**src/rtl/ahbl_arb_pkg.sv**
```systemverilog
// ahbl_arb_pkg: shared constants and types for the two-master AHB-Lite arbiter.
//   - HTRANS encodings (IDLE/BUSY/NONSEQ/SEQ)
//   - master index constants M1 (IFU) = 0, M2 (LSU) = 1
//   - hold_entry_t: address-phase attributes captured per master
//   - is_req(): true when an HTRANS value carries a transfer request
package ahbl_arb_pkg;

  localparam logic [1:0] HTRANS_IDLE   = 2'b00;
  localparam logic [1:0] HTRANS_BUSY   = 2'b01;
  localparam logic [1:0] HTRANS_NONSEQ = 2'b10;
  localparam logic [1:0] HTRANS_SEQ    = 2'b11;

  localparam logic M1 = 1'b0;
  localparam logic M2 = 1'b1;

  // Address width carried by a hold entry; the arbiter's AW must match.
  localparam int ARB_AW = 32;

  typedef struct packed {
    logic [ARB_AW-1:0] addr;
    logic [2:0]        size;
    logic              write;
  } hold_entry_t;

  // NONSEQ and SEQ both request a transfer; IDLE and BUSY do not.
  function automatic logic is_req(input logic [1:0] htrans);
    logic r;
    r = 1'b0;
    case (htrans)
      HTRANS_IDLE, HTRANS_BUSY: r = 1'b0;
      HTRANS_NONSEQ, HTRANS_SEQ: r = 1'b1;
      default: r = 1'b0;
    endcase
    return r;
  endfunction

endpackage

```
**src/rtl/ahbl_arbiter_2m1s_if.sv**
```systemverilog
// ahbl_arbiter_2m1s_if: all bus-side signals of the 2-master/1-slave arbiter.
//   *_M1 / *_M2 : per-master AHB-Lite ports (IFU, LSU)
//   H*          : the shared AHB-Lite port toward the slave
// Modports:
//   master : arbiter view (it masters the shared bus and answers the cores)
//   slave  : environment view (cores and slave driving/observing the arbiter)
interface ahbl_arbiter_2m1s_if #(
  parameter int AW = 32,
  parameter int DW = 64
);
  logic [AW-1:0] HADDR_M1,  HADDR_M2;
  logic [1:0]    HTRANS_M1, HTRANS_M2;
  logic          HWRITE_M1, HWRITE_M2;
  logic [2:0]    HSIZE_M1,  HSIZE_M2;
  logic [DW-1:0] HWDATA_M1, HWDATA_M2;
  logic          HREADY_M1, HREADY_M2;
  logic [DW-1:0] HRDATA_M1, HRDATA_M2;

  logic [AW-1:0] HADDR;
  logic [1:0]    HTRANS;
  logic          HWRITE;
  logic [2:0]    HSIZE;
  logic [DW-1:0] HWDATA;
  logic [DW-1:0] HRDATA;
  logic          HREADY;

  modport master (
    input  HADDR_M1, HADDR_M2, HTRANS_M1, HTRANS_M2, HWRITE_M1, HWRITE_M2,
           HSIZE_M1, HSIZE_M2, HWDATA_M1, HWDATA_M2, HRDATA, HREADY,
    output HREADY_M1, HREADY_M2, HRDATA_M1, HRDATA_M2,
           HADDR, HTRANS, HWRITE, HSIZE, HWDATA
  );

  modport slave (
    output HADDR_M1, HADDR_M2, HTRANS_M1, HTRANS_M2, HWRITE_M1, HWRITE_M2,
           HSIZE_M1, HSIZE_M2, HWDATA_M1, HWDATA_M2, HRDATA, HREADY,
    input  HREADY_M1, HREADY_M2, HRDATA_M1, HRDATA_M2,
           HADDR, HTRANS, HWRITE, HSIZE, HWDATA
  );
endinterface

```
**src/rtl/ahbl_hold_reg.sv**
```systemverilog
// ahbl_hold_reg: one-entry address hold register for one master.
//   clk, rst : clock, synchronous active-high reset
//   cap      : capture din (master address phase accepted)
//   clr      : entry issued to the bus, drop it
//   din      : address-phase attributes from the master
//   hv_q     : entry valid (registered)
//   hv_d     : next-state valid, used by the arbiter to see same-edge captures
//   ent_q    : held entry
module ahbl_hold_reg
  import ahbl_arb_pkg::*;
(
  input  logic        clk,
  input  logic        rst,
  input  logic        cap,
  input  logic        clr,
  input  hold_entry_t din,
  output logic        hv_q,
  output logic        hv_d,
  output hold_entry_t ent_q
);

  hold_entry_t ent_d;

  // cap and clr never coincide: a valid entry holds the master's HREADY
  // low, so it cannot be re-captured on the edge it is issued.
  always_comb begin
    hv_d  = hv_q;
    ent_d = ent_q;
    if (cap) begin
      hv_d  = 1'b1;
      ent_d = din;
    end else if (clr) begin
      hv_d  = 1'b0;
    end
  end

  always_ff @(posedge clk) begin
    if (rst) begin
      hv_q  <= 1'b0;
      ent_q <= '0;
    end else begin
      hv_q  <= hv_d;
      ent_q <= ent_d;
    end
  end

endmodule

```
**src/rtl/ahbl_arbiter_2m1s.sv**
```systemverilog
// ahbl_arbiter_2m1s: registered AHB-Lite arbiter sharing one slave port
// between the IFU (M1) and LSU (M2) masters.
// Ports:
//   HCLK   : clock
//   HRESET : synchronous active-high reset
//   bus    : ahbl_arbiter_2m1s_if.master (per-master ports + shared bus)
// Each master's address phase lands in its own hold register; held entries
// are issued one at a time into the bus address phase (aph), then tracked
// through the data phase (dph) so HREADY/HWDATA route to the right master.
// Build option:
//   AHB_ARB_RR_EN defined : round-robin on ties (last_grant register)
//   undefined             : fixed priority, M2 (LSU) wins ties
module ahbl_arbiter_2m1s
  import ahbl_arb_pkg::*;
#(
  parameter int AW = ARB_AW,
  parameter int DW = 64
) (
  input logic                  HCLK,
  input logic                  HRESET,
  ahbl_arbiter_2m1s_if.master  bus
);

  hold_entry_t req_ent [2];
  hold_entry_t ent_q   [2];
  hold_entry_t aph_ent;
  logic [1:0]  req_vld;
  logic [1:0]  hv_q, hv_d;
  logic [1:0]  cap, clr;
  logic [1:0]  hready_m;

  logic aph_valid_q, aph_valid_d;
  logic aph_owner_q, aph_owner_d;
  logic dph_valid_q, dph_valid_d;
  logic dph_owner_q, dph_owner_d;
  logic tie_win;

  logic [AW-1:0] haddr;
  logic [1:0]    htrans;
  logic          hwrite;
  logic [2:0]    hsize;
  logic [DW-1:0] hwdata;

  // ---------------------------------------------------------------------
  // Per-master capture / ready
  // ---------------------------------------------------------------------
  always_comb begin
    req_ent[M1] = '{addr: bus.HADDR_M1, size: bus.HSIZE_M1, write: bus.HWRITE_M1};
    req_ent[M2] = '{addr: bus.HADDR_M2, size: bus.HSIZE_M2, write: bus.HWRITE_M2};
    req_vld[M1] = is_req(bus.HTRANS_M1);
    req_vld[M2] = is_req(bus.HTRANS_M2);
    for (int i = 0; i < 2; i++) begin
      // A pending entry stalls its master; otherwise the master sees bus
      // HREADY only while its own transfer is in the bus data phase.
      hready_m[i] = 1'b1;
      if (hv_q[i]) begin
        hready_m[i] = 1'b0;
      end else if (dph_valid_q && (dph_owner_q == 1'(i))) begin
        hready_m[i] = bus.HREADY;
      end
      cap[i] = hready_m[i] & req_vld[i];
      clr[i] = bus.HREADY & aph_valid_q & (aph_owner_q == 1'(i));
    end
  end

  for (genvar i = 0; i < 2; i++) begin : g_hold
    ahbl_hold_reg u_hold (
      .clk   (HCLK),
      .rst   (HRESET),
      .cap   (cap[i]),
      .clr   (clr[i]),
      .din   (req_ent[i]),
      .hv_q  (hv_q[i]),
      .hv_d  (hv_d[i]),
      .ent_q (ent_q[i])
    );
  end

  // ---------------------------------------------------------------------
  // Tie-break policy
  // ---------------------------------------------------------------------
`ifdef AHB_ARB_RR_EN
  logic last_grant_q, last_grant_d;

  // The master not granted last wins a tie.
  assign tie_win = (last_grant_q == M2) ? M1 : M2;

  always_comb begin
    last_grant_d = last_grant_q;
    if (bus.HREADY && aph_valid_d) begin
      last_grant_d = aph_owner_d;
    end
  end

  always_ff @(posedge HCLK) begin
    if (HRESET) begin
      last_grant_q <= M2;
    end else begin
      last_grant_q <= last_grant_d;
    end
  end
`else
  assign tie_win = M2;
`endif

  // ---------------------------------------------------------------------
  // Address / data phase pipeline; advances only when the bus is ready.
  // hv_d already has the issued entry cleared and same-edge captures set,
  // so it is exactly the candidate set for the next address phase.
  // ---------------------------------------------------------------------
  always_comb begin
    aph_valid_d = aph_valid_q;
    aph_owner_d = aph_owner_q;
    dph_valid_d = dph_valid_q;
    dph_owner_d = dph_owner_q;
    if (bus.HREADY) begin
      dph_valid_d = aph_valid_q;
      dph_owner_d = aph_owner_q;
      aph_valid_d = |hv_d;
      case (hv_d)
        2'b01:   aph_owner_d = M1;
        2'b10:   aph_owner_d = M2;
        2'b11:   aph_owner_d = tie_win;
        default: aph_owner_d = aph_owner_q;
      endcase
    end
  end

  always_ff @(posedge HCLK) begin
    if (HRESET) begin
      aph_valid_q <= 1'b0;
      aph_owner_q <= M1;
      dph_valid_q <= 1'b0;
      dph_owner_q <= M1;
    end else begin
      aph_valid_q <= aph_valid_d;
      aph_owner_q <= aph_owner_d;
      dph_valid_q <= dph_valid_d;
      dph_owner_q <= dph_owner_d;
    end
  end

  // ---------------------------------------------------------------------
  // Shared bus outputs. Every issue is NONSEQ: no bursts are forwarded.
  // ---------------------------------------------------------------------
  assign aph_ent = ent_q[aph_owner_q];

  always_comb begin
    htrans = HTRANS_IDLE;
    haddr  = '0;
    hsize  = '0;
    hwrite = 1'b0;
    if (aph_valid_q) begin
      htrans = HTRANS_NONSEQ;
      haddr  = aph_ent.addr;
      hsize  = aph_ent.size;
      hwrite = aph_ent.write;
    end
  end

  // The data-phase master keeps driving its write data until its own
  // HREADY rises, so HWDATA can be muxed straight from the master port.
  always_comb begin
    hwdata = '0;
    if (dph_valid_q) begin
      hwdata = (dph_owner_q == M2) ? bus.HWDATA_M2 : bus.HWDATA_M1;
    end
  end

  assign bus.HTRANS    = htrans;
  assign bus.HADDR     = haddr;
  assign bus.HSIZE     = hsize;
  assign bus.HWRITE    = hwrite;
  assign bus.HWDATA    = hwdata;
  assign bus.HREADY_M1 = hready_m[M1];
  assign bus.HREADY_M2 = hready_m[M2];
  assign bus.HRDATA_M1 = bus.HRDATA;
  assign bus.HRDATA_M2 = bus.HRDATA;

endmodule

```
**src/flat_wrapper.sv**
```systemverilog
// flat-port wrapper written by rule: the top's interface ports become plain ports
module ahbl_arbiter_2m1s_flat import ahbl_arb_pkg::*;
#(
  parameter int AW = ARB_AW,
  parameter int DW = 64
)
  (HCLK, HRESET, bus_HADDR_M1, bus_HADDR_M2, bus_HTRANS_M1, bus_HTRANS_M2, bus_HWRITE_M1, bus_HWRITE_M2, bus_HSIZE_M1, bus_HSIZE_M2, bus_HWDATA_M1, bus_HWDATA_M2, bus_HRDATA, bus_HREADY, bus_HREADY_M1, bus_HREADY_M2, bus_HRDATA_M1, bus_HRDATA_M2, bus_HADDR, bus_HTRANS, bus_HWRITE, bus_HSIZE, bus_HWDATA);
  ahbl_arbiter_2m1s_if #(.AW(AW), .DW(DW)) bus_i ();
  input logic HCLK;
  input logic HRESET;
  input wire logic [$bits(bus_i.HADDR_M1)-1:0] bus_HADDR_M1;
  input wire logic [$bits(bus_i.HADDR_M2)-1:0] bus_HADDR_M2;
  input wire logic [$bits(bus_i.HTRANS_M1)-1:0] bus_HTRANS_M1;
  input wire logic [$bits(bus_i.HTRANS_M2)-1:0] bus_HTRANS_M2;
  input wire logic [$bits(bus_i.HWRITE_M1)-1:0] bus_HWRITE_M1;
  input wire logic [$bits(bus_i.HWRITE_M2)-1:0] bus_HWRITE_M2;
  input wire logic [$bits(bus_i.HSIZE_M1)-1:0] bus_HSIZE_M1;
  input wire logic [$bits(bus_i.HSIZE_M2)-1:0] bus_HSIZE_M2;
  input wire logic [$bits(bus_i.HWDATA_M1)-1:0] bus_HWDATA_M1;
  input wire logic [$bits(bus_i.HWDATA_M2)-1:0] bus_HWDATA_M2;
  input wire logic [$bits(bus_i.HRDATA)-1:0] bus_HRDATA;
  input wire logic [$bits(bus_i.HREADY)-1:0] bus_HREADY;
  output wire logic [$bits(bus_i.HREADY_M1)-1:0] bus_HREADY_M1;
  output wire logic [$bits(bus_i.HREADY_M2)-1:0] bus_HREADY_M2;
  output wire logic [$bits(bus_i.HRDATA_M1)-1:0] bus_HRDATA_M1;
  output wire logic [$bits(bus_i.HRDATA_M2)-1:0] bus_HRDATA_M2;
  output wire logic [$bits(bus_i.HADDR)-1:0] bus_HADDR;
  output wire logic [$bits(bus_i.HTRANS)-1:0] bus_HTRANS;
  output wire logic [$bits(bus_i.HWRITE)-1:0] bus_HWRITE;
  output wire logic [$bits(bus_i.HSIZE)-1:0] bus_HSIZE;
  output wire logic [$bits(bus_i.HWDATA)-1:0] bus_HWDATA;
  assign bus_i.HADDR_M1 = bus_HADDR_M1;
  assign bus_i.HADDR_M2 = bus_HADDR_M2;
  assign bus_i.HTRANS_M1 = bus_HTRANS_M1;
  assign bus_i.HTRANS_M2 = bus_HTRANS_M2;
  assign bus_i.HWRITE_M1 = bus_HWRITE_M1;
  assign bus_i.HWRITE_M2 = bus_HWRITE_M2;
  assign bus_i.HSIZE_M1 = bus_HSIZE_M1;
  assign bus_i.HSIZE_M2 = bus_HSIZE_M2;
  assign bus_i.HWDATA_M1 = bus_HWDATA_M1;
  assign bus_i.HWDATA_M2 = bus_HWDATA_M2;
  assign bus_i.HRDATA = bus_HRDATA;
  assign bus_i.HREADY = bus_HREADY;
  assign bus_HREADY_M1 = bus_i.HREADY_M1;
  assign bus_HREADY_M2 = bus_i.HREADY_M2;
  assign bus_HRDATA_M1 = bus_i.HRDATA_M1;
  assign bus_HRDATA_M2 = bus_i.HRDATA_M2;
  assign bus_HADDR = bus_i.HADDR;
  assign bus_HTRANS = bus_i.HTRANS;
  assign bus_HWRITE = bus_i.HWRITE;
  assign bus_HSIZE = bus_i.HSIZE;
  assign bus_HWDATA = bus_i.HWDATA;
  ahbl_arbiter_2m1s #(.AW(AW), .DW(DW)) u_core (.HCLK(HCLK), .HRESET(HRESET), .bus(bus_i));
endmodule
```
**config.mk**
```make
export PLATFORM = ihp-sg13g2
export DESIGN_NAME = ahbl_arbiter_2m1s_flat
export DESIGN_NICKNAME = d
export VERILOG_FILES = /design/src/rtl/ahbl_arb_pkg.sv /design/src/rtl/ahbl_arbiter_2m1s_if.sv /design/src/rtl/ahbl_hold_reg.sv /design/src/rtl/ahbl_arbiter_2m1s.sv /design/src/flat_wrapper.sv
export SDC_FILE = /design/constraint.sdc
export NUM_CORES = 1
export LEC_CHECK = 0
export ABC_AREA = 1
export ABC_CLOCK_PERIOD_IN_PS = 1300
export BUFFER_PORTS_ARGS = -buffer_cell sg13g2_buf_2
export CAP_MARGIN = 15
export CORE_MARGIN = 17
export CORE_UTILIZATION = 45
export DETAILED_ROUTE_END_ITERATION = 12
export GPL_TIMING_DRIVEN = 0
export PLACE_DENSITY = 0.89
export SLEW_MARGIN = 25
export SYNTH_ARGS = -nofsm -noshare
export SYNTH_HDL_FRONTEND = slang
export SYNTH_SLANG_ARGS = --single-unit
```
**constraint.sdc**
```tcl
create_clock -name HCLK -period 1.3 [get_ports HCLK]
set_input_delay 0 -clock HCLK [delete_from_list [all_inputs] [get_ports HCLK]]
set_output_delay 0 -clock HCLK [all_outputs]
set_load 0.01 [all_outputs]
```
[Word level (Yosys, flattened, before mapping)]
Cells that the tools add are included.
Word-level totals
  register bits: 78
  word-level logic and storage cells: 62
  output and inout port bits: 232
  input port bits: 271
Cells by class
  reduce and logical (&&, ||, !) cells: 12
  magnitude comparators: 1
  bitwise operators: 8
  eq/ne operators: 9
  muxes and demuxes: 20
Operators with widths (number)
  $mux 64: 2
  $mux 36: 3
  $mux 32: 1
  $eq 2x2->1 const B: 6
  $reduce_or 2->1: 6
  $mux 1: 9
  $eq 2x1->1 const B: 3
  $pmux 1 s2: 3
  $and 1x1->1: 5
  $logic_not 2->1: 2
  $mux 3: 1
  $ge 2x2->1 const B: 1
  $logic_and 1x1->1: 2
  $mux 2: 1
  $not 1->1: 2
  $not 1->2: 1
  $reduce_and 2->1: 1
  $reduce_bool 2->1: 1

[Longest topological paths before layout]
Gate-level depths: netlist of run 1.
  depth after elaboration: 10
  depth in mapped cells: 9
  gate-level depth less buffers: 8

[Cells and area by module]
From an unflattened synthesis of run 1, not the netlist that was laid out.
Unflattened totals
  cell total of the unflattened synthesis: 817
  area total of the unflattened synthesis: 10650.5 um^2
Modules (own cells, without submodules)
  ahbl_hold_reg: area each 3256.8 um^2, seq. area each 1812.6 um^2, cells each 163, instances 2
  ahbl_arbiter_2m1s: area each 4136.8 um^2, seq. area each 196.0 um^2, cells each 491, instances 1

[Worst setup path after synthesis of run 1]
No wires, ideal clock.
  kind: reg-to-reg
  from: register u_core.dph_owner_q
  to: register, netlist name u_core.g_hold[0].u_hold.ent_q[10]
  cell stages (with the launch flop): 8
  setup slack: 474 ps
  path buffers: 2
  data arrival time: 704 ps
  library setup time: 122 ps
  data required time: 1178 ps
  period minus slack after synthesis: 826 ps
  cell sequence: dfrbpq_1 inv_1 nand3_1 nand3_1 buf_8 buf_8 o21ai_1 a21oi_1
On the way
  word-level cells in the longest chain between the ends: 5
Ends and longest elaborated chain
  start, declared: line ahbl_arbiter_2m1s.sv:35  | logic dph_owner_q, dph_owner_d;
  start signal, assigned: line ahbl_arbiter_2m1s.sv:139  | dph_owner_q <= dph_owner_d;
  $not 1->1: line ahbl_arbiter_2m1s.sv:58  | end else if (dph_valid_q && (dph_owner_q == 1'(i))) begin
  $logic_and 1x1->1: line ahbl_arbiter_2m1s.sv:58
  $mux 1: line ahbl_arbiter_2m1s.sv:58
  $mux 1: line ahbl_arbiter_2m1s.sv:56  | if (hv_q[i]) begin
  $and 1x1->1: line ahbl_arbiter_2m1s.sv:61  | cap[i] = hready_m[i] & req_vld[i];
No other way between the ends.
A chain may end at the register's enable or synchronous reset.

[Worst setup path in the final report of run 1]
  from: register u_core.aph_owner_q
  to: output port bus_HADDR[8]
On the way
  word-level cells in the longest chain between the ends: 5
Ends and longest elaborated chain
  start, declared: line ahbl_arbiter_2m1s.sv:33  | logic aph_owner_q, aph_owner_d;
  start signal, assigned: line ahbl_arbiter_2m1s.sv:137  | aph_owner_q <= aph_owner_d;
  $not 1->2 (not written as such): line ahbl_arbiter_2m1s.sv:146  | assign aph_ent = ent_q[aph_owner_q];
  $mux 36 (not written as such) (3 in a row): line ahbl_arbiter_2m1s.sv:146
  $mux 32: line ahbl_arbiter_2m1s.sv:153  | if (aph_valid_q) begin
  end, declared: line flat_wrapper.sv:27  | output wire logic [$bits(bus_i.HADDR)-1:0] bus_HADDR;
No other way between the ends. The select of a mux whose other input is x is not followed.

==> summary.txt, run 1 <==
Timing
  • Post-route setup TNS: -9.86 ps
  • Final setup violation count: 1
  • Final worst slack: -9.86 ps
  • Worst hold slack: 56.9 ps
  • Min cycle time layout: 1310 ps
  • Number of max-fanout violations in the final report: 1
  • Tcrit/Tclk final: 101%
  • Transition time at the pin with the least slew margin: 263 ps
  • Final max-slew violation count: 0
  • Headroom to the max-slew limit: 89.5%
  • Worst setup skew after layout: 13.0 ps
  • Final hold violations: 0
  • Maximum operating frequency: 0.763 GHz

Yosys
  • Synth top area share: 40.6%
  • Count leader, synth: sg13g2_o21ai_1
  • Synthesis warning total: 1
  • Flip-flop and latch count after synthesis: 78
  • Leading area contributor after synthesis: sg13g2_dfrbpq_1
  • Ranking of synthesized cells by area: sg13g2_dfrbpq_1 (41%), sg13g2_o21ai_1 (17%), sg13g2_buf_1 (12%)
  • Average instance area after synthesis: 12.2 um2
  • Register area share after synthesis: 40.6%
  • Cell count after synthesis: 774
  • Unique cell type count in the Yosys netlist: 15
  • Summed instance area of the synthesized netlist: 9410 um2
  • Top_reg_cell synth: sg13g2_dfrbpq_1
  • Top cell types by occurrence after synthesis: sg13g2_o21ai_1 (175), sg13g2_buf_1 (152), sg13g2_inv_1 (141), sg13g2_a21oi_1 (114), sg13g2_dfrbpq_1 (78)

Floorplan
  • Y dimension of the die: 179 um
  • Die boundary width: 179 um
  • Number of well-tap cells placed: 0
  • Initial cell density of the core: 46.7%
  • Std-Cell Core Area: 20,100 um2
  • Placement Rows: 37
  • Boundary Pins: 503
  • Floorplan die area: 31,900 um2

Clock tree
  • CTS max path bufs: 2
  • Depth of the CTS H-tree: 4
  • Clock latency of the later-clocked register in the worst-skew pair: 300 ps
  • Clock sink total: 78
  • Clock tree from TritonCTS: built
  • Number of CTS-inserted buffers: 17
  • Buffer cell driving the clock tree root: sg13g2_buf_8
  • CTS clock-pin slew for the worst setup and hold paths: 30 ps

Global route
  • Maximum number of pins on one net before global-route repair: 17
  • First-pass GRT wire length: 62,100 um
  • Initial antenna violation count: 0
  • Number of global-route vias before repair: 7,124
  • Global route overflow: 0
  • Overall global routing resource usage: 18.0%

Critical path
  • Critical path peak fanout: 8
  • Data arrival, critical path: 1310 ps
  • Nature of the critical path startpoint: register
  • Critical Setup Path Class: reg2out
  • Worst endpoint required time: 1300 ps
  • Category of the worst setup path capture point: primary output

Route
  • Vias: 8,136
  • Post-DRT Antenna Nets: 0
  • Remaining design rule violation count: 0
  • Routed length per instance: 32.8 um
  • Pre-Repair DR Iteration Count: 5
  • Routed WL: 46,900 um
  • Detailed router's first-iteration violation count: 938
  • Average via count per standard cell: 5.69

Cells and area
  • Net count of the finished layout: 1,700
  • Fraction of final layout cells with drive strength greater than 1: 37.4%
  • Total inserted antenna cells: 0
  • Area growth syn-to-layout: 76.4%

Power
  • Total power: 7.89 mW
  • Pwr Density: 475 nW/um2
  • Static Leakage: 410 nW
  • Worst supply voltage drop on vdd: 7.25 mV

Run status
  • Outcome: finished with violations
  • Failing checks: max-fanout violations, negative setup slack

Place
  • Post-detail-place hpwl: 33,900 um
  • Weighted congestion at the end of routability-driven global placement: 0.590
  • Count of buffers from port buffering: 434

Min path
  • Worst hold-check path type: in2reg

Run
  • Reported max-cap violation count: 0
-- metal layers --
layer	vias to the layer above	global-route usage, %	wire length, um
Metal4	11	2.84	5410
Metal3	722	24.8	18900
Metal1	3608	-	-
Metal2	3795	47.1	22600
Metal5	-	0	39
-- path summary, 6_finish.rpt --
kind	start	depth (start not counted)	endpoint	slack (ps)
worst min-delay path	bus_HTRANS_M2[1]	5	u_core.g_hold[1].u_hold.ent_q[1]	60
worst max-delay path	u_core.aph_owner_q	7	bus_HADDR[8]	-10
worst min register to register	u_core.g_hold[1].u_hold.ent_q[35]	2	u_core.g_hold[1].u_hold.ent_q[35]	290
worst max register to register	u_core.dph_owner_q	9	u_core.g_hold[0].u_hold.ent_q[6]	70
-- sequential cells by signal, indices dropped and copies added (netlist names) --
name                        flops
u_core.g_hold.u_hold.hv_q       2
u_core.aph_valid_q              1
u_core.aph_owner_q              1
u_core.dph_valid_q              1
u_core.g_hold.u_hold.ent_q     72
u_core.dph_owner_q              1
-- critical path, cell delays in order, from the launching register on --
cell	delay [ps]
sg13g2_dfrbpq_1	200
sg13g2_buf_2	110
sg13g2_buf_4	130
sg13g2_buf_2	120
sg13g2_buf_8	100
sg13g2_o21ai_1	130
sg13g2_a21oi_2	120
sg13g2_buf_2	120
-- through the flow --
| step | instance area, um2 | worst slack, ps | std cells | utilization, % |
|---|---|---|---|---|
| floorplan | 9970 | 474 | 851 | - |
| global placement | 13900 | 275 | 1285 | 69.1 |
| detailed placement | 14300 | -180 | 1334 | 70.8 |
| CTS | 16300 | 0.00688 | 1428 | 81.1 |
| global route | 16600 | -52.5 | 1429 | 82.4 |
| finish | 16600 | -9.86 | 1429 | 82.4 |
-- power by group --
| group | internal [mW] | switching, mW | total (mW) |
|---|---|---|---|
| registers | 3.49 | 0.0718 | 3.57 |
| logic | 0.791 | 0.838 | 1.63 |
| clock network | 1.84 | 0.853 | 2.70 |
-- cells by family (layout without fill, tap and decap cells) --
logic type | count (synthesis) | in the layout | synth area share [%]
other cells | 2 | 79 | 0.154
buf+inv | 323 | 901 | 24.9
simple gates | 82 | 82 | 6.48
compound gates | 289 | 289 | 27.9
flops | 78 | 78 | 40.6
-- timing repair --
action                                  in CTS  in global routing
setup buffers                                1                  1
gates resized for setup                     34                 51
endpoints found under the setup margin     148                145
hold buffers                                74                  0
endpoints found under the hold margin       78                  0
pin swaps                                    2                  4
-- placed cells by master, fill, tap and decap left out, types with 20 or more instances in the layout --
master	Yosys	routed
sg13g2_buf_2	12	464
sg13g2_o21ai_1	175	175
sg13g2_buf_1	152	161
sg13g2_inv_1	141	143
sg13g2_a21oi_1	114	105
sg13g2_tiehi	1	78
sg13g2_dfrbpq_1	78	76
sg13g2_nand2_1	74	74
sg13g2_dlygate4sd3_1	0	74
sg13g2_buf_8	11	22
sg13g2_buf_4	6	20
-- cell type report --
| class | instances | area [um2] |
|---|---|---|
| sequential | 78 | 3820 |
| multi-input combinational | 371 | 3280 |
| inverter | 142 | 786 |
| fill | 712 | 3540 |
| buffer | 180 | 1580 |
| clock inverter | 2 | 10.9 |
| tie | 79 | 573 |
| timing repair buffer | 560 | 5790 |
| clock buffer | 17 | 749 |
Power figures use the tool's default switching activity.
==> inputs of run 2 (changes only) <==
ABC_AREA = unset   (was 1)
CORE_UTILIZATION = 47   (was 45)
==> run 2 against run 1 <==
Compared with the run above:
- the run ends with max-fanout violations unresolved
- critical path depth shrank 1
- highest routed layer is now Metal4
- sequential power down 2%
- worst hold slack better by 2.8 ps
- largest cell class unchanged
- sequential share of layout area shrank 1.5 points
- final cell count down 5.1%
- global-route usage decreased by 0.58 points
==> summary.txt, run 2 <==
Run status
  • Outcome: finished with violations
  • Failing checks: max-fanout violations

Power
  • Static Leakage: 463 nW (+13%)
  • Pwr Density: 443 nW/um2 (-6.8%)
  • Worst supply voltage drop on vdd: 6.98 mV (-3.8%)

Place
  • Post-detail-place hpwl: 37,100 um (+9.5%)
  • Weighted congestion at the end of routability-driven global placement: 0.650 (+10%)
  • Instance area after placement: 15,400 um2 (+8.1%)
  • # placed instances: 1,264 (-5.2%)
  • Minimum setup slack after placement: -318 ps (-139 ps)
  • Count of buffers from port buffering: 433 (-0.23%)

Route
  • Routed length per instance: 33.9 um (+3.1%)
  • Routed WL: 45,900 um (-2.1%)
  • Average via count per standard cell: 5.37 (-5.7%)
  • Remaining design rule violation count: 0 (unchanged)
  • Pre-Repair DR Iteration Count: 5 (unchanged)
  • Post-DRT Antenna Nets: 0 (unchanged)
  • Detailed router's first-iteration violation count: 489 (-48%)
  • Vias: 7,278 (-11%)

Timing
  • Min cycle time layout: 1250 ps (-59.6 ps)
  • Tcrit/Tclk final: 96.2% (-4.6 points)
  • Headroom to the max-slew limit: 88.4% (-1.1 points)
  • Worst hold slack: 59.7 ps (+2.80 ps)
  • Final hold violations: 0 (unchanged)
  • Post-route setup TNS: 0 ps (+9.86 ps)
  • Final setup violation count: 0 (-1)
  • Number of max-fanout violations in the final report: 1 (unchanged)
  • Final max-slew violation count: 0 (unchanged)
  • Maximum operating frequency: 0.800 GHz (+4.8%)
  • Final worst slack: 49.8 ps (+59.6 ps)
  • Worst setup skew after layout: 4.26 ps (-8.69 ps)
  • Transition time at the pin with the least slew margin: 291 ps (+28.0 ps)
  • Unrepaired setup endpoints after global routing: false

Yosys
  • Register area share after synthesis: 36.0% (-4.6 points)
  • Cell count after synthesis: 708 (-8.5%)
  • Ranking of synthesized cells by area: sg13g2_dfrbpq_1 (36%), sg13g2_mux2_1 (17%), sg13g2_buf_1 (10%)
  • Average instance area after synthesis: 15.0 um2 (+23%)
  • Leading area contributor after synthesis: sg13g2_dfrbpq_1
  • Flip-flop and latch count after synthesis: 78 (unchanged)
  • Count leader, synth: sg13g2_buf_1
  • Summed instance area of the synthesized netlist: 10,600 um2 (+13%)
  • Unique cell type count in the Yosys netlist: 27 (+12)
  • Top_reg_cell synth: sg13g2_dfrbpq_1
  • Synth top area share: 36.0% (-4.6 points)
  • Synthesis warning total: 1 (unchanged)
  • Top cell types by occurrence after synthesis: sg13g2_buf_1 (150), sg13g2_and2_1 (101), sg13g2_mux2_1 (100), sg13g2_nand2_1 (98), sg13g2_dfrbpq_1 (78)

Clock tree
  • CTS max path bufs: 2 (unchanged)
  • Clock tree from TritonCTS: built
  • Clock latency of the later-clocked register in the worst-skew pair: 300 ps (about the same)
  • Buffer cell driving the clock tree root: sg13g2_buf_8
  • Number of CTS-inserted buffers: 17 (unchanged)
  • Depth of the CTS H-tree: 4 (unchanged)
  • CTS clock-pin slew for the worst setup and hold paths: 30 ps (about the same)
  • Clock sink total: 78 (unchanged)

Cells and area
  • Total inserted antenna cells: 0 (unchanged)
  • Most used cells in the layout excluding fill and tap cells: sg13g2_buf_2 (455), sg13g2_buf_1 (162), sg13g2_and2_1 (101)
  • Fraction of final layout cells with drive strength greater than 1: 44.5% (+7.0 points)
  • Net count of the finished layout: 1,627 (-4.3%)
  • Most common library cell in the layout ignoring fill and taps: sg13g2_buf_2
  • Area growth syn-to-layout: 67.2%
  • Design Area, Final: 17,700 um2 (+6.7%)
  • Largest registers in the final layout: u_core.g_hold.u_hold.ent_q (72), u_core.g_hold.u_hold.hv_q (2)
  • Non-filler cells, final: 1,356 (-5.1%)
  • Largest register FFs: 72 (unchanged)
  • Filler Cells Inserted: 856 (+20%)
  • Register with the highest flop count: u_core.g_hold.u_hold.ent_q

Critical path
  • Top Family by Delay on Critical Path: buffers and inverters
  • Nature of the critical path startpoint: register
  • Data arrival, critical path: 1250 ps (-60 ps)
  • Critical path peak fanout: 8 (unchanged)
  • Delay of the slowest cell on the worst path: 200 ps (about the same)
  • Worst endpoint required time: 1300 ps (about the same)
  • Critical Setup Path Class: reg2out
  • Cell type with the highest occurrence count on the critical path: sg13g2_buf_1
  • Slowest library cell on the worst path: sg13g2_dfrbpq_1
  • Critical path cell sequence: buf_1 -> buf_8 -> buf_1 -> buf_4 -> and2_1 -> buf_2
  • Category of the worst setup path capture point: primary output
  • Number of buffers and inverters on the critical path: 5 (unchanged)

Global route
  • First-pass GRT wire length: 62,600 um (+0.88%)
  • Overall global routing resource usage: 17.4% (-0.58 points)
  • Global route overflow: 0 (unchanged)
  • Number of global-route vias before repair: 6,917 (-2.9%)
  • Maximum number of pins on one net before global-route repair: 17 (unchanged)
  • Initial antenna violation count: 0 (unchanged)

Run
  • Reported max-cap violation count: 0 (unchanged)

Floorplan
  • Number of well-tap cells placed: 0 (unchanged)
  • Initial cell density of the core: 48.0% (+1.3 points)
  • Std-Cell Core Area: 22,100 um2 (+9.6%)
  • Boundary Pins: 503 (unchanged)
  • Die boundary width: 184 um (+3.1%)
  • Y dimension of the die: 184 um (+3.1%)
  • Placement Rows: 39 (+5.4%)
  • Floorplan die area: 33,900 um2 (+6.3%)

Min path
  • Worst hold-check path type: in2reg
## run 2: cell count changes in the layout (fill, tap and decap cells not counted), moves of 22 or more
cell / delta
sg13g2_a21oi_1: -57
sg13g2_and2_1: +100
sg13g2_inv_1: -139
sg13g2_mux2_1: +100
sg13g2_nand2_1: +22
sg13g2_nand2_2: +53
sg13g2_o21ai_1: -173
## run 2: stage by stage
| stage | util [%] | total power, mW |
|---|---|---|
| 2_1_floorplan | - | 4.30 |
| 3_3_place_gp | 68.3 | 4.87 |
| 3_5_place_dp | 69.8 | 4.97 |
| 4_1_cts | 79.9 | 7.78 |
| 5_1_grt | 80.3 | 8.07 |
| 6_report | 80.3 | 7.85 |
## run 2: worst paths after layout
path                                                   startpoint                           endpoint  slack, ps  cells past startpoint
worst max-delay path                           u_core.aph_valid_q                       bus_HSIZE[0]         50                      6
worst min-delay path                             bus_HTRANS_M1[1]   u_core.g_hold[0].u_hold.ent_q[3]         60                      6
worst min register to register  u_core.g_hold[1].u_hold.ent_q[31]  u_core.g_hold[1].u_hold.ent_q[31]        300                      2
worst max register to register                 u_core.dph_valid_q  u_core.g_hold[1].u_hold.ent_q[18]         60                      9
## run 2: worst reg2reg max path, stage by stage, from the launching register on
cell and delay (ps):
sg13g2_dfrbpq_1 190, sg13g2_buf_8 80, sg13g2_nand3b_1 140, sg13g2_nand2_2 70
sg13g2_buf_8 80, sg13g2_buf_4 130, sg13g2_buf_8 100, sg13g2_buf_2 130
sg13g2_nand2_1 120, sg13g2_a21oi_2 80
## run 2: what timing repair did
| item | 4_1_cts | 5_1_grt |
|---|---|---|
| setup endpoints to repair | 127 | 118 |
| gates resized for setup | 57 | 21 |
| setup buffers | 1 | 0 |
| pin swaps | 1 | 0 |
| hold buffers | 74 | 0 |
| hold endpoints to repair | 76 | 0 |
## run 2: cell families (layout without fill, tap and decap cells)
kind of cell	Yosys count	after routing	synth area share [%]
AND/OR/NAND/NOR	262	262	21.7
buffers and inverters	184	755	16.3
multiplexers	100	100	17.1
AO/OA/AOI/OAI	82	82	8.63
flip-flops	78	78	36.0
other	2	79	0.137
## run 2: layout make-up
class | count | area [um2] | share of cell area (%)
flip-flops and latches | 78 | 3820 | 21.6
clock buffers | 17 | 749 | 4.23
plain buffers | 180 | 1730 | 9.78
inverters | 2 | 10.9 | 0.0614
repair buffers | 554 | 5770 | 32.6
multi-input cells | 444 | 5040 | 28.5
clock inverters | 2 | 10.9 | 0.0614
tie cells | 79 | 573 | 3.24
## run 2: metal layers
metal / vias to the layer above / GRT usage, % / routed length (um)
Metal5: - / 0 / 0
Metal4: 0 / 1.36 / 2820
Metal3: 366 / 24.0 / 18500
Metal2: 3463 / 46.9 / 24600
Metal1: 3449 / - / -
## run 2: report_power, final
part	internal (mW)	total, mW	switching [mW]
sequential	3.43	3.50	0.0614
clock	1.84	2.64	0.799
combinational	0.970	1.72	0.747
total	6.25	7.85	1.61
